===== config.mk =====
export PLATFORM = ihp-sg13g2
export DESIGN_NAME = wb_arbiter_flat
export DESIGN_NICKNAME = d
export VERILOG_FILES = /design/src/rtl/wb_pkg.sv /design/src/rtl/wb_arbiter_if.sv /design/src/rtl/wb_fifo.sv /design/src/rtl/wb_arbiter.sv /design/src/flat_wrapper.sv
export SDC_FILE = /design/constraint.sdc
export NUM_CORES = 1
export LEC_CHECK = 0
export BUFFER_PORTS_ARGS = -buffer_cell sg13g2_buf_1
export CAP_MARGIN = 20
export CORE_UTILIZATION = 40
export DETAILED_ROUTE_END_ITERATION = 12
export MAX_ROUTING_LAYER = Metal4
export PLACE_DENSITY = 0.7
export SYNTH_ARGS = -nofsm -noshare
export SYNTH_HDL_FRONTEND = slang
export SYNTH_SLANG_ARGS = --single-unit

===== constraint.sdc =====
create_clock -name clk -period 2.42 [get_ports clk]
set_clock_uncertainty 0.2 [all_clocks]
set_input_delay 0.363 -clock clk [delete_from_list [all_inputs] [get_ports clk]]
set_output_delay 0.363 -clock clk [all_outputs]
set_load 0.005 [all_outputs]

===== src/rtl/wb_pkg.sv =====
// Shared types for the writeback arbiter: default widths, queued-entry struct,
// write-port source select and the one-hot destination helper.
package wb_pkg;

  localparam int unsigned RAWIDTH = 5;
  localparam int unsigned DWIDTH  = 32;

  typedef struct packed {
    logic [RAWIDTH-1:0] rd;
    logic [DWIDTH-1:0]  data;
  } wb_entry_t;

  typedef enum logic [1:0] {
    SRC_NONE,
    SRC_ALU,
    SRC_FIFO,
    SRC_LSU
  } wb_src_t;

  // x0 is never a real destination, so it maps to an empty mask.
  function automatic logic [2**RAWIDTH-1:0] onehot_rd(input logic [RAWIDTH-1:0] rd);
    onehot_rd = '0;
    if (rd != '0) onehot_rd[rd] = 1'b1;
  endfunction

endpackage


===== src/rtl/wb_arbiter_if.sv =====
// Writeback bus: ALU result, long-latency handshake, register file write port
// and hazard/occupancy status. The arbiter uses the slave modport.
interface wb_arbiter_if #(
  parameter int unsigned RAWIDTH = wb_pkg::RAWIDTH,
  parameter int unsigned DWIDTH  = wb_pkg::DWIDTH,
  parameter int unsigned DEPTH   = 4
);
  localparam int unsigned CW = $clog2(DEPTH) + 1;

  logic                  alu_valid;
  logic [RAWIDTH-1:0]    alu_rd;
  logic [DWIDTH-1:0]     alu_data;
  logic                  lsu_valid;
  logic                  lsu_ready;
  logic [RAWIDTH-1:0]    lsu_rd;
  logic [DWIDTH-1:0]     lsu_data;
  logic                  RegWEn;
  logic [RAWIDTH-1:0]    AddrD;
  logic [DWIDTH-1:0]     DataD;
  logic [2**RAWIDTH-1:0] pending_mask;
  logic [CW-1:0]         fifo_count;

  modport master (
    output alu_valid, alu_rd, alu_data, lsu_valid, lsu_rd, lsu_data,
    input  lsu_ready, RegWEn, AddrD, DataD, pending_mask, fifo_count
  );

  modport slave (
    input  alu_valid, alu_rd, alu_data, lsu_valid, lsu_rd, lsu_data,
    output lsu_ready, RegWEn, AddrD, DataD, pending_mask, fifo_count
  );

endinterface


===== src/rtl/wb_fifo.sv =====
// Long-latency result queue. Exposes every slot and its valid bit so the
// arbiter can build the pending-write mask.
module wb_fifo import wb_pkg::*; #(
  parameter int unsigned DEPTH = 4,
  parameter type entry_t = wb_entry_t,
  localparam int unsigned AW = $clog2(DEPTH)
) (
  input  logic             clk,
  input  logic             rst,
  input  logic             push,
  input  logic             pop,
  input  entry_t           din,
  output entry_t           head,
  output logic             full,
  output logic             empty,
  output logic [AW:0]      count,
  output entry_t           entries [DEPTH],
  output logic [DEPTH-1:0] valid
);

  localparam logic [AW:0] FULL_CNT = (AW+1)'(DEPTH);

  logic [AW-1:0] wr_ptr;
  logic [AW-1:0] rd_ptr;
  logic          do_push;
  logic          do_pop;

  assign full    = (count == FULL_CNT);
  assign empty   = (count == '0);
  assign do_push = push && !full;
  assign do_pop  = pop && !empty;
  assign head    = entries[rd_ptr];

  always_ff @(posedge clk) begin
    if (do_push) entries[wr_ptr] <= din;
  end

  // Pointers wrap naturally because DEPTH is a power of two.
  always_ff @(posedge clk) begin
    if (rst) begin
      wr_ptr <= '0;
      rd_ptr <= '0;
      count  <= '0;
      valid  <= '0;
    end else begin
      if (do_push) begin
        valid[wr_ptr] <= 1'b1;
        wr_ptr        <= wr_ptr + 1'b1;
      end
      if (do_pop) begin
        valid[rd_ptr] <= 1'b0;
        rd_ptr        <= rd_ptr + 1'b1;
      end
      case ({do_push, do_pop})
        2'b10:   count <= count + 1'b1;
        2'b01:   count <= count - 1'b1;
        default: count <= count;
      endcase
    end
  end

endmodule


===== src/rtl/wb_arbiter.sv =====
// Register file write-port driver: ALU first, then queued long-latency results.
// Optional WB_BYPASS_EN lets an accepted result skip an empty, idle queue.
module wb_arbiter import wb_pkg::*; #(
  parameter int unsigned RAWIDTH = wb_pkg::RAWIDTH,
  parameter int unsigned DWIDTH  = wb_pkg::DWIDTH,
  parameter int unsigned DEPTH   = 4
) (
  input logic        clk,
  input logic        rst,
  wb_arbiter_if.slave bus
);

  localparam int unsigned AW = $clog2(DEPTH);

  typedef struct packed {
    logic [RAWIDTH-1:0] rd;
    logic [DWIDTH-1:0]  data;
  } entry_t;

  entry_t                head;
  entry_t                din;
  entry_t                entries [DEPTH];
  logic [DEPTH-1:0]      valid;
  logic                  full;
  logic                  empty;
  logic [AW:0]           count;
  logic                  alu_live;
  logic                  lsu_live;
  logic                  push;
  logic                  pop;
  wb_src_t               src;
  logic                  reg_wen;
  logic [RAWIDTH-1:0]    reg_addr;
  logic [DWIDTH-1:0]     reg_data;
  logic [2**RAWIDTH-1:0] mask;

  wb_fifo #(
    .DEPTH   (DEPTH),
    .entry_t (entry_t)
  ) u_fifo (
    .clk     (clk),
    .rst     (rst),
    .push    (push),
    .pop     (pop),
    .din     (din),
    .head    (head),
    .full    (full),
    .empty   (empty),
    .count   (count),
    .entries (entries),
    .valid   (valid)
  );

  // Writes to x0 are dropped at the source, so they never occupy the port.
  always_comb begin
    alu_live = bus.alu_valid && (bus.alu_rd != '0);
    lsu_live = bus.lsu_valid && !full && (bus.lsu_rd != '0);
    din      = '{rd: bus.lsu_rd, data: bus.lsu_data};
    src      = SRC_NONE;
    if (alu_live)    src = SRC_ALU;
    else if (!empty) src = SRC_FIFO;
`ifdef WB_BYPASS_EN
    else if (lsu_live) src = SRC_LSU;
`endif
    pop  = (src == SRC_FIFO);
    push = lsu_live && (src != SRC_LSU);
  end

  always_ff @(posedge clk) begin
    if (rst) begin
      reg_wen  <= 1'b0;
      reg_addr <= '0;
      reg_data <= '0;
    end else begin
      case (src)
        SRC_ALU: begin
          reg_wen  <= 1'b1;
          reg_addr <= bus.alu_rd;
          reg_data <= bus.alu_data;
        end
        SRC_FIFO: begin
          reg_wen  <= 1'b1;
          reg_addr <= head.rd;
          reg_data <= head.data;
        end
        SRC_LSU: begin
          reg_wen  <= 1'b1;
          reg_addr <= bus.lsu_rd;
          reg_data <= bus.lsu_data;
        end
        default: reg_wen <= 1'b0;
      endcase
    end
  end

  always_comb begin
    mask = '0;
    for (int unsigned i = 0; i < DEPTH; i++) begin
      if (valid[i]) mask[entries[i].rd] = 1'b1;
    end
    if (reg_wen) mask[reg_addr] = 1'b1;
    mask[0] = 1'b0;
  end

  assign bus.lsu_ready    = !full;
  assign bus.fifo_count   = count;
  assign bus.RegWEn       = reg_wen;
  assign bus.AddrD        = reg_addr;
  assign bus.DataD        = reg_data;
  assign bus.pending_mask = mask;

endmodule

===== src/flat_wrapper.sv =====
// flat-port wrapper written by rule: the top's interface ports become plain ports
module wb_arbiter_flat import wb_pkg::*;
#(
  parameter int unsigned RAWIDTH = wb_pkg::RAWIDTH,
  parameter int unsigned DWIDTH  = wb_pkg::DWIDTH,
  parameter int unsigned DEPTH   = 4
)
  (clk, rst, bus_alu_valid, bus_alu_rd, bus_alu_data, bus_lsu_valid, bus_lsu_rd, bus_lsu_data, bus_lsu_ready, bus_RegWEn, bus_AddrD, bus_DataD, bus_pending_mask, bus_fifo_count);
  wb_arbiter_if #(.RAWIDTH(RAWIDTH), .DWIDTH(DWIDTH), .DEPTH(DEPTH)) bus_i ();
  input logic clk;
  input logic rst;
  input wire logic [$bits(bus_i.alu_valid)-1:0] bus_alu_valid;
  input wire logic [$bits(bus_i.alu_rd)-1:0] bus_alu_rd;
  input wire logic [$bits(bus_i.alu_data)-1:0] bus_alu_data;
  input wire logic [$bits(bus_i.lsu_valid)-1:0] bus_lsu_valid;
  input wire logic [$bits(bus_i.lsu_rd)-1:0] bus_lsu_rd;
  input wire logic [$bits(bus_i.lsu_data)-1:0] bus_lsu_data;
  output wire logic [$bits(bus_i.lsu_ready)-1:0] bus_lsu_ready;
  output wire logic [$bits(bus_i.RegWEn)-1:0] bus_RegWEn;
  output wire logic [$bits(bus_i.AddrD)-1:0] bus_AddrD;
  output wire logic [$bits(bus_i.DataD)-1:0] bus_DataD;
  output wire logic [$bits(bus_i.pending_mask)-1:0] bus_pending_mask;
  output wire logic [$bits(bus_i.fifo_count)-1:0] bus_fifo_count;
  assign bus_i.alu_valid = bus_alu_valid;
  assign bus_i.alu_rd = bus_alu_rd;
  assign bus_i.alu_data = bus_alu_data;
  assign bus_i.lsu_valid = bus_lsu_valid;
  assign bus_i.lsu_rd = bus_lsu_rd;
  assign bus_i.lsu_data = bus_lsu_data;
  assign bus_lsu_ready = bus_i.lsu_ready;
  assign bus_RegWEn = bus_i.RegWEn;
  assign bus_AddrD = bus_i.AddrD;
  assign bus_DataD = bus_i.DataD;
  assign bus_pending_mask = bus_i.pending_mask;
  assign bus_fifo_count = bus_i.fifo_count;
  wb_arbiter #(.RAWIDTH(RAWIDTH), .DWIDTH(DWIDTH), .DEPTH(DEPTH)) u_core (.clk(clk), .rst(rst), .bus(bus_i));
endmodule

==> results of run 1 <==
[report_power, final]
| part | internal, mW | switching (mW) |
|---|---|---|
| Combinational | 1.06 | 0.865 |
| Sequential | 5.58 | 0.439 |
| Clock | 1.97 | 1.01 |
| Total | 8.61 | 2.32 |
[worst reg2reg max path: stages, from the launching register on]
cell and delay [ns]:
dfrbpq_1 0.28, nor2_2 0.12, a221oi_1 0.30, nand3b_1 0.45, buf_8 0.20, buf_1 0.12, mux2_1 0.15
[timing repair]
item	CTS	global route
gates resized for setup	0	0
setup buffers	0	0
hold buffers	28	0
endpoints found under the hold margin	30	0
[cell usage after synthesis, drive strengths merged (16+ instances only)]
| cell | count |
|---|---|
| a21oi | 79 |
| a22oi | 64 |
| and2 | 16 |
| and3 | 22 |
| buf | 113 |
| dfrbpq | 197 |
| inv | 23 |
| mux2 | 147 |
| mux4 | 36 |
| nand2 | 40 |
| nand3 | 37 |
| nor2b | 44 |
| nor3 | 26 |
| o21ai | 41 |
[flip-flops by register name, indices dropped and copies added (netlist names)]
signal                 count
u_core.u_fifo.entries    148
u_core.bus.DataD          32
u_core.bus.AddrD           5
u_core.u_fifo.valid        4
u_core.u_fifo.count        3
u_core.u_fifo.rd_ptr       2
u_core.u_fifo.wr_ptr       2
u_core.bus.RegWEn          1
[cells by family after synthesis]
| group | after synthesis | share of synthesized area [%] |
|---|---|---|
| buffers and inverters | 136 | 7.667 |
| AO/OA/AOI/OAI | 190 | 9.846 |
| multiplexers | 183 | 21.41 |
| XOR/XNOR | 5 | 0.3829 |
| AND/OR/NAND/NOR | 201 | 9.706 |
| other | 2 | 0.07657 |
| flip-flops | 197 | 50.91 |
[worst min path at each step]
stage,startpoint,to,slack (ns),cells after the start
after CTS,bus_alu_data[11],u_core.bus.DataD[11]$_SDFFE_PP0P_,0.002,3
final,bus_alu_data[11],u_core.bus.DataD[11]$_SDFFE_PP0P_,0.02,3
after global placement,u_core.u_fifo.entries[53]$_DFFE_PP_,u_core.u_fifo.entries[53]$_DFFE_PP_,0.11,1
after global routing,bus_alu_valid,u_core.bus.AddrD[0]$_SDFFE_PP0P_,0.001,3
after detailed placement,u_core.u_fifo.entries[125]$_DFFE_PP_,u_core.u_fifo.entries[125]$_DFFE_PP_,0.11,1
after floorplan,u_core.u_fifo.entries[52]$_DFFE_PP_,u_core.u_fifo.entries[52]$_DFFE_PP_,0.1,1
[layer usage]
layer   up-vias  global-route usage [%]  part of all wire (%)
Metal1     4079                       -                     -
Metal2     3627                   20.10                    52
Metal3      229                   13.10                    44
Metal4        0                  0.4254                   4.1
Metal5        -                       -                     0
[cells in the final DEF, fill, tap and decap left out, drive strengths merged]
cell	synthesis	final
and2	16	16
a21oi	79	79
nor2	9	9
a221oi	4	4
nand2	40	40
o21ai	41	41
nand2b	2	2
tielo	1	1
mux4	36	36
nor2b	44	44
or4	1	1
and3	22	22
tiehi	1	197
xor2	1	1
mux2	147	147
nand3	37	37
nand3b	2	2
dlygate4sd3	0	28
inv	23	28
a22oi	64	64
nor3	26	26
buf	113	284
dfrbpq	197	197
a21o	2	2
xnor2	4	4
nor4	1	1
and4	1	1
[layout make-up]
type	instances	area [um^2]	share of cell area [%]
sequential	197	9651	42.24
multi-input combinational	579	7840	34.31
timing repair buffer	263	2263	9.902
clock buffer	49	1504	6.583
tie	198	1437	6.289
inverter	23	127.0	0.5559
clock inverter	5	27.22	0.1191
==> flow_summary.json, run 1 <==
{
  "taps": 0,
  "violations": "max-fanout violations",
  "cts_buffer_depth": 3,
  "reg2regPathDepth": 6,
  "grt_pass1_vias": 8230,
  "totalWireLength_um": 40340,
  "finalSetupViolations": 0,
  "synthCells": 914,
  "dp_hpwl_um": 30950,
  "power.leakage_nw": 1645,
  "finalCriticalPeriod_ns": 2.197,
  "r2r_slack_ns": 0.49,
  "antenna_left": 0,
  "synth_area_um2": 18960,
  "clock_latency_ns": 0.37,
  "drv_fanout": 1,
  "syn-mean-instance-area_um2": 20.74,
  "endpoint": "bus_pending_mask[10]",
  "worst_pin_slew_ns": 0.6680,
  "nFillCells": 2641,
  "status": "complete, but fails checks",
  "cp.arrival_ns": 1.63,
  "yosysTopAreaCell": "dfrbpq_1",
  "cts_tree": "built",
  "cp.required_ns": 1.86,
  "worstPathMaxFanout": 8,
  "min_period_over_period_pct": 90.77,
  "ios": 152,
  "max-vdd-ir-drop_uv": 11100,
  "wl_metal2_um": 20920,
  "drive_gt1_share_pct": 6.240,
  "fin_nets": 1389,
  "critical_path.slowest_cell": "nor3_1",
  "hold_class": "in2reg",
  "powerDensity_nw_per_um2": 478.3,
  "grt_max_degree": 17,
  "synth-main-ff-cell": "dfrbpq_1",
  "hold_violations": 0,
  "coreArea_um2": 46850,
  "finalCoreUtilization_pct": 48.77,
  "fin_ws_ns": 0.2234,
  "drc": 0,
  "startpoint": "u_core.u_fifo.entries[144]$_DFFE_PP_",
  "design_area_um2": 22850,
  "area_growth_syn_to_layout_pct": 20.52,
  "maxSlewHeadroom_pct": 73.36,
  "cap_violations": 0,
  "yosys_warnings": 1,
  "fin_hold_ws_ns": 0.01631,
  "start_kind": "flip-flop",
  "slowest_delay_ns": 0.54,
  "cp.depth": 5,
  "finalMaxSlewViolations": 0,
  "grt_pass1_wl_um": 60530,
  "crit_buf_inv": 2,
  "die_h_um": 252.7,
  "power_mw": 10.93,
  "reg2reg_to": "u_core.u_fifo.entries[136]$_DFFE_PP_",
  "wl_metal4_um": 1644,
  "wire_per_inst_um": 30.70,
  "yosys-top-cells-area": "dfrbpq_1 (51%), mux2_1 (13%), mux4_1 (7.2%)",
  "wl_metal3_um": 17780,
  "port_buffers": 150,
  "fp-row-count": 57,
  "grt_usage_pct": 11.37,
  "path_cells": "inv_1 > nor3_1 > a22oi_1 > nand3_1 > buf_1",
  "gp_congestion": 0.6991,
  "num_vias": 7935,
  "cts_made_buffers": 49,
  "dp_slack_ns": 0.2298,
  "start_util_pct": 40.47,
  "cp_top_family": "simple AND/OR/NAND/NOR gates",
  "first_pass_iters": 4,
  "fmax_mhz": 455.3,
  "r2r_start": "u_core.u_fifo.count[0]$_SDFFE_PP0P_",
  "placed_area_um2": 20860,
  "layout.cells.non_filler": 1314,
  "rsz0062_at_grt": "no",
  "fp.dieArea_um2": 63860,
  "crit_type": "reg2out",
  "path_clk_slew_ns": 0.03,
  "yosysUniqueCellTypes": 33,
  "cts.sinks": 197,
  "tns_ns": 0,
  "antenna_cells": 0,
  "synth_top_area_share_pct": 50.91,
  "antenna_found_initial": 0,
  "cts_root_buffer": "buf_8",
  "htreeDepth": 5,
  "end_kind": "primary output",
  "dpl.cell_count": 1232,
  "drt-initial-drc-count": 400,
  "grt_overflow": 0,
  "ys_seq_elements": 197,
  "vias_per_cell": 6.039,
  "seq_area_frac_synth_pct": 50.91,
  "dieWidth_um": 252.7
}
Note: power is estimated with default switching activity, not from simulation.
==> run 2, diff against run 1 <==
Settings changed: CORE_UTILIZATION 40 to 57, PLACE_DENSITY 0.7 to 0.91.
==> flow_summary.json, run 2 (synthesis gave the netlist of run 1 again) <==
{
  "status": "complete, but fails checks",
  "violations": "max-fanout violations",
  "grt_pass1_vias": 8521,
  "top_register": "u_core.u_fifo.entries",
  "wl_metal2_um": 21340,
  "wire_per_inst_um": 31.30,
  "cts_setup_buffers": 0,
  "start_util_pct": 58.66,
  "final_cell_mix": "buf_1 (216), dfrbpq_1 (197), tiehi (197), mux2_1 (136), a21oi_1 (79)",
  "crit_type": "in2reg",
  "num_vias": 8411,
  "seqCellArea_um2": 9651,
  "cts_made_buffers": 49,
  "area_growth_syn_to_layout_pct": 21.81,
  "worstPathMaxFanout": 8,
  "fin_nets": 1403,
  "hold_violations": 0,
  "rsz0062_at_grt": "no",
  "nFillCells": 1292,
  "wl_metal3_um": 17480,
  "cts_buffer_depth": 3,
  "antenna_cells": 0,
  "cp.arrival_ns": 2.29,
  "antenna_left": 0,
  "cp.required_ns": 2.47,
  "die_h_um": 217.4,
  "fp-row-count": 47,
  "finalCriticalPeriod_ns": 2.243,
  "min_period_over_period_pct": 92.69,
  "hold_class": "in2reg",
  "gp_congestion": 0.7378,
  "grt_max_degree": 17,
  "cts_root_buffer": "buf_8",
  "grt_overflow": 0,
  "cts_tree": "built",
  "drv_fanout": 1,
  "worst_pin_slew_ns": 0.6658,
  "power_mw": 10.99,
  "drive_gt1_share_pct": 5.648,
  "wl_metal4_um": 2756,
  "totalWireLength_um": 41570,
  "multi_input_area_um2": 7840,
  "fmax_mhz": 445.8,
  "design_area_um2": 23090,
  "powerDensity_nw_per_um2": 475.8,
  "maxSlewHeadroom_pct": 73.45,
  "layout.cells.non_filler": 1328,
  "ios": 152,
  "end_kind": "flip-flop",
  "tns_ns": 0,
  "port_buffers": 150,
  "max-vdd-ir-drop_uv": 5904,
  "dp_hpwl_um": 29370,
  "finalCoreUtilization_pct": 71.45,
  "largest_reg_flops": 148,
  "dieWidth_um": 217.4,
  "post_cts_resized": 0,
  "path_clk_slew_ns": 0.03,
  "drt-initial-drc-count": 549,
  "coreArea_um2": 32320,
  "finalSetupViolations": 0,
  "first_pass_iters": 4,
  "antenna_found_initial": 0,
  "taps": 0,
  "dpl.cell_count": 1225,
  "drc": 0,
  "cts.sinks": 197,
  "placed_area_um2": 20760,
  "fp.dieArea_um2": 47250,
  "grt_usage_pct": 15.79,
  "vias_per_cell": 6.334,
  "htreeDepth": 5,
  "final_common_cell": "buf_1",
  "clock_latency_ns": 0.38,
  "start_kind": "primary input",
  "grt_pass1_wl_um": 62010,
  "cap_violations": 0,
  "power.leakage_nw": 767.8,
  "finalMaxSlewViolations": 0
}
run 2: changes by cell type in the layout (fill, tap and decap cells not counted):
cell	previous run	this run
buf_4	4	3
buf_8	36	34
buf_2	12	8
dlygate4sd3_1	28	49
run 2: critical path: stages:
cell	delay, ns
dlygate4sd3_1	0.37
buf_1	0.13
nor4_1	0.10
a221oi_1	0.24
buf_1	0.22
nand3b_1	0.45
buf_2	0.26
mux2_1	0.16
run 2: cell type report:
class	instances	area share (%)
inverter	23	0.5500
clock buffer	49	6.513
tie	198	6.222
clock inverter	5	0.1179
sequential	197	41.79
timing repair buffer	277	10.86
multi-input combinational	579	33.95
run 2: repair_timing:
item | CTS | global route
setup endpoints to repair | 0 | 0
hold buffers | 31 | 18
endpoints found under the hold margin | 32 | 38
run 2: final timing paths:
check                                      startpoint                                   end  slack (ns)  depth (start not counted)
setup / recovery                        bus_lsu_rd[2]   u_core.u_fifo.entries[91]$_DFFE_PP_        0.18                          8
hold reg to reg   u_core.u_fifo.entries[95]$_DFFE_PP_   u_core.u_fifo.entries[95]$_DFFE_PP_        0.12                          1
setup reg to reg  u_core.u_fifo.count[0]$_SDFFE_PP0P_   u_core.u_fifo.entries[91]$_DFFE_PP_        0.36                          6
hold / removal                       bus_lsu_data[27]  u_core.u_fifo.entries[101]$_DFFE_PP_        0.03                          2
run 2: per-layer routing:
layer	share of wire (%)	global-route usage, %	vias up
Metal5	0	-	-
Metal4	6.6	0.8651	0
Metal3	42	17.21	410
Metal2	51	28.88	3892
Metal1	-	-	4109
run 2: stage by stage:
stage / hold slack (ns) / setup slack (ns)
3_3_place_gp: 0.1079 / 0.2702
3_5_place_dp: 0.1096 / 0.2005
4_1_cts: 0.004441 / 0.3280
5_1_grt: 0.0007976 / 0.07921
6_report: 0.03016 / 0.1769
2_1_floorplan: 0.09868 / 0.8658
run 2: power breakdown:
part           internal, mW  switching, mW
Clock                  1.97           1.00
Combinational          1.06          0.924
Sequential             5.58          0.441
==> run 3, diff against run 2 <==
Settings changed: CELL_PAD_IN_SITES_DETAIL_PLACEMENT from default to 0, CELL_PAD_IN_SITES_GLOBAL_PLACEMENT from default to 1, CORE_UTILIZATION 57 to 48, PLACE_DENSITY 0.91 to 0.92.
Clock period 2.42 ns to 2.4 ns, I/O delays scaled along.
==> flow_summary.json, run 3 (synthesis gave the netlist of run 1 again) <==
{
  "power_frac_clock_pct": 27.0,
  "wire_per_inst_um": 29.34,
  "grt_overflow": 0,
  "powerDensity_nw_per_um2": 478.6,
  "reg2reg_to": "u_core.u_fifo.entries[54]$_DFFE_PP_",
  "busiest_layer": "Metal2",
  "worstPathMaxFanout": 8,
  "fp.dieArea_um2": 54630,
  "drv_fanout": 1,
  "max-vdd-ir-drop_uv": 5781,
  "finalCriticalPeriod_ns": 2.299,
  "top_register": "u_core.u_fifo.entries",
  "dp_slack_ns": 0.1485,
  "path_clk_slew_ns": 0.03,
  "gp_congestion": 0.6804,
  "htreeDepth": 5,
  "grt_pass1_vias": 8267,
  "cp.required_ns": 2.45,
  "end_kind": "flip-flop",
  "r2r_slack_ns": 0.54,
  "layout.cells.non_filler": 1321,
  "grt_use_metal2_pct": 23.42,
  "grt_pass1_wl_um": 58330,
  "power_mw": 10.96,
  "wl_metal2_um": 20720,
  "hold_violations": 0,
  "drt-initial-drc-count": 540,
  "wl_metal4_um": 1192,
  "metal3_usage_pct": 14.47,
  "largest_reg_flops": 148,
  "grt_usage_pct": 12.78,
  "die_h_um": 233.7,
  "first_pass_iters": 4,
  "cp.arrival_ns": 2.35,
  "power.leakage_nw": 1163,
  "coreArea_um2": 38970,
  "crit_type": "in2reg",
  "drc": 0,
  "antenna_found_initial": 0,
  "num_vias": 7919,
  "fin_hold_ws_ns": 0.01749,
  "finalSetupViolations": 0,
  "p_sw_share_pct": 20.81,
  "min_period_over_period_pct": 95.79,
  "start_kind": "primary input",
  "fp-row-count": 52,
  "drive_gt1_share_pct": 5.299,
  "whs_path_depth": 3,
  "cts_root_buffer": "buf_8",
  "cts_made_buffers": 49,
  "globalRoutemetal4Util_pct": 0,
  "wl_metal3_um": 16850,
  "antenna_cells": 0,
  "totalWireLength_um": 38760,
  "power_frac_seq_pct": 55.4,
  "fin_ws_ns": 0.1010,
  "port_buffers": 150,
  "violations": "max-fanout violations",
  "cts_buffer_depth": 3,
  "p_int_mw": 8.675,
  "cap_violations": 0,
  "fin_nets": 1396,
  "cts_setup_buffers": 0,
  "reg2regPathDepth": 6,
  "hold_end": "u_core.bus.DataD[31]$_SDFFE_PP0P_",
  "clock_latency_ns": 0.38,
  "finalCoreUtilization_pct": 58.74,
  "hp-start": "bus_alu_data[31]",
  "cts.sinks": 197,
  "dieWidth_um": 233.7,
  "ios": 152,
  "antenna_left": 0,
  "power_frac_comb_pct": 17.6,
  "grt_max_degree": 17,
  "final_cell_mix": "buf_1 (227), dfrbpq_1 (197), tiehi (197), mux2_1 (136), a21oi_1 (79)",
  "rsz0062_at_grt": "no",
  "finalMaxSlewViolations": 0,
  "status": "complete, but fails checks",
  "tns_ns": 0,
  "p_sw_mw": 2.280,
  "fmax_mhz": 435.0,
  "design_area_um2": 22890,
  "area_growth_syn_to_layout_pct": 20.74,
  "start_util_pct": 48.65,
  "maxSlewHeadroom_pct": 77.00,
  "placed_area_um2": 20770,
  "hold_class": "in2reg",
  "dp_hpwl_um": 30130,
  "final_common_cell": "buf_1",
  "r2r_start": "u_core.u_fifo.count[0]$_SDFFE_PP0P_",
  "vias_per_cell": 5.995,
  "taps": 0,
  "worst_pin_slew_ns": 0.5768,
  "dpl.cell_count": 1231,
  "nFillCells": 1970,
  "cts_tree": "built"
}
## run 3: changes by cell type in the layout (fill, tap and decap cells not counted)
cell,change
dlygate4sd3_1,-13
buf_1,+11
buf_2,-2
buf_4,-2
buf_8,-1
## run 3: worst max-delay path by stage
stage | startpoint | to | cells after the start
finish | bus_lsu_rd[2] | u_core.u_fifo.entries[54]$_DFFE_PP_ | 8
global route | bus_lsu_rd[2] | u_core.u_fifo.entries[58]$_DFFE_PP_ | 8
CTS | u_core.u_fifo.entries[144]$_DFFE_PP_ | bus_pending_mask[14] | 5
detailed placement | bus_lsu_rd[1] | u_core.u_fifo.entries[54]$_DFFE_PP_ | 7
global placement | bus_lsu_rd[1] | u_core.u_fifo.entries[54]$_DFFE_PP_ | 7
floorplan | bus_lsu_rd[1] | u_core.u_fifo.entries[51]$_DFFE_PP_ | 8
## run 3: timing repair
action | in CTS | in global routing
resized for setup | 0 | 0
hold buffers | 29 | 7
hold endpoints to repair | 29 | 9
## run 3: cell type report
type                    instances  area [um^2]  share of cell area [%]
clock buffers                  49         1504                   6.571
repair buffers                270         2304                   10.07
multi-input cells             579         7840                   34.25
tie cells                     198         1437                   6.278
flip-flops and latches        197         9651                   42.16
clock inverters                 5        27.22                  0.1189
inverters                      23        127.0                  0.5549
## run 3: power groups by stage
stage | clock network [mW] | registers (mW) | logic, mW
finish | 2.96 | 6.07 | 1.93
global route | 3.13 | 6.15 | 2.11
CTS | 3.00 | 6.07 | 1.91
detailed placement | 0 | 6.11 | 1.86
global placement | 0 | 6.07 | 1.82
floorplan | 0 | 5.86 | 1.64
## run 3: per-layer routing
layer   part of all wire, %  up-vias
Metal5                    0        -
Metal4                  3.1        0
Metal3                   43      217
Metal2                   53     3611
Metal1                    -     4091
## run 3: critical path: stages
cell and delay [ns]:
dlygate4sd3_1 0.37, buf_1 0.11, nor4_1 0.35, a221oi_1 0.28, nand3_1 0.13, buf_1 0.24
buf_1 0.28, mux2_2 0.24
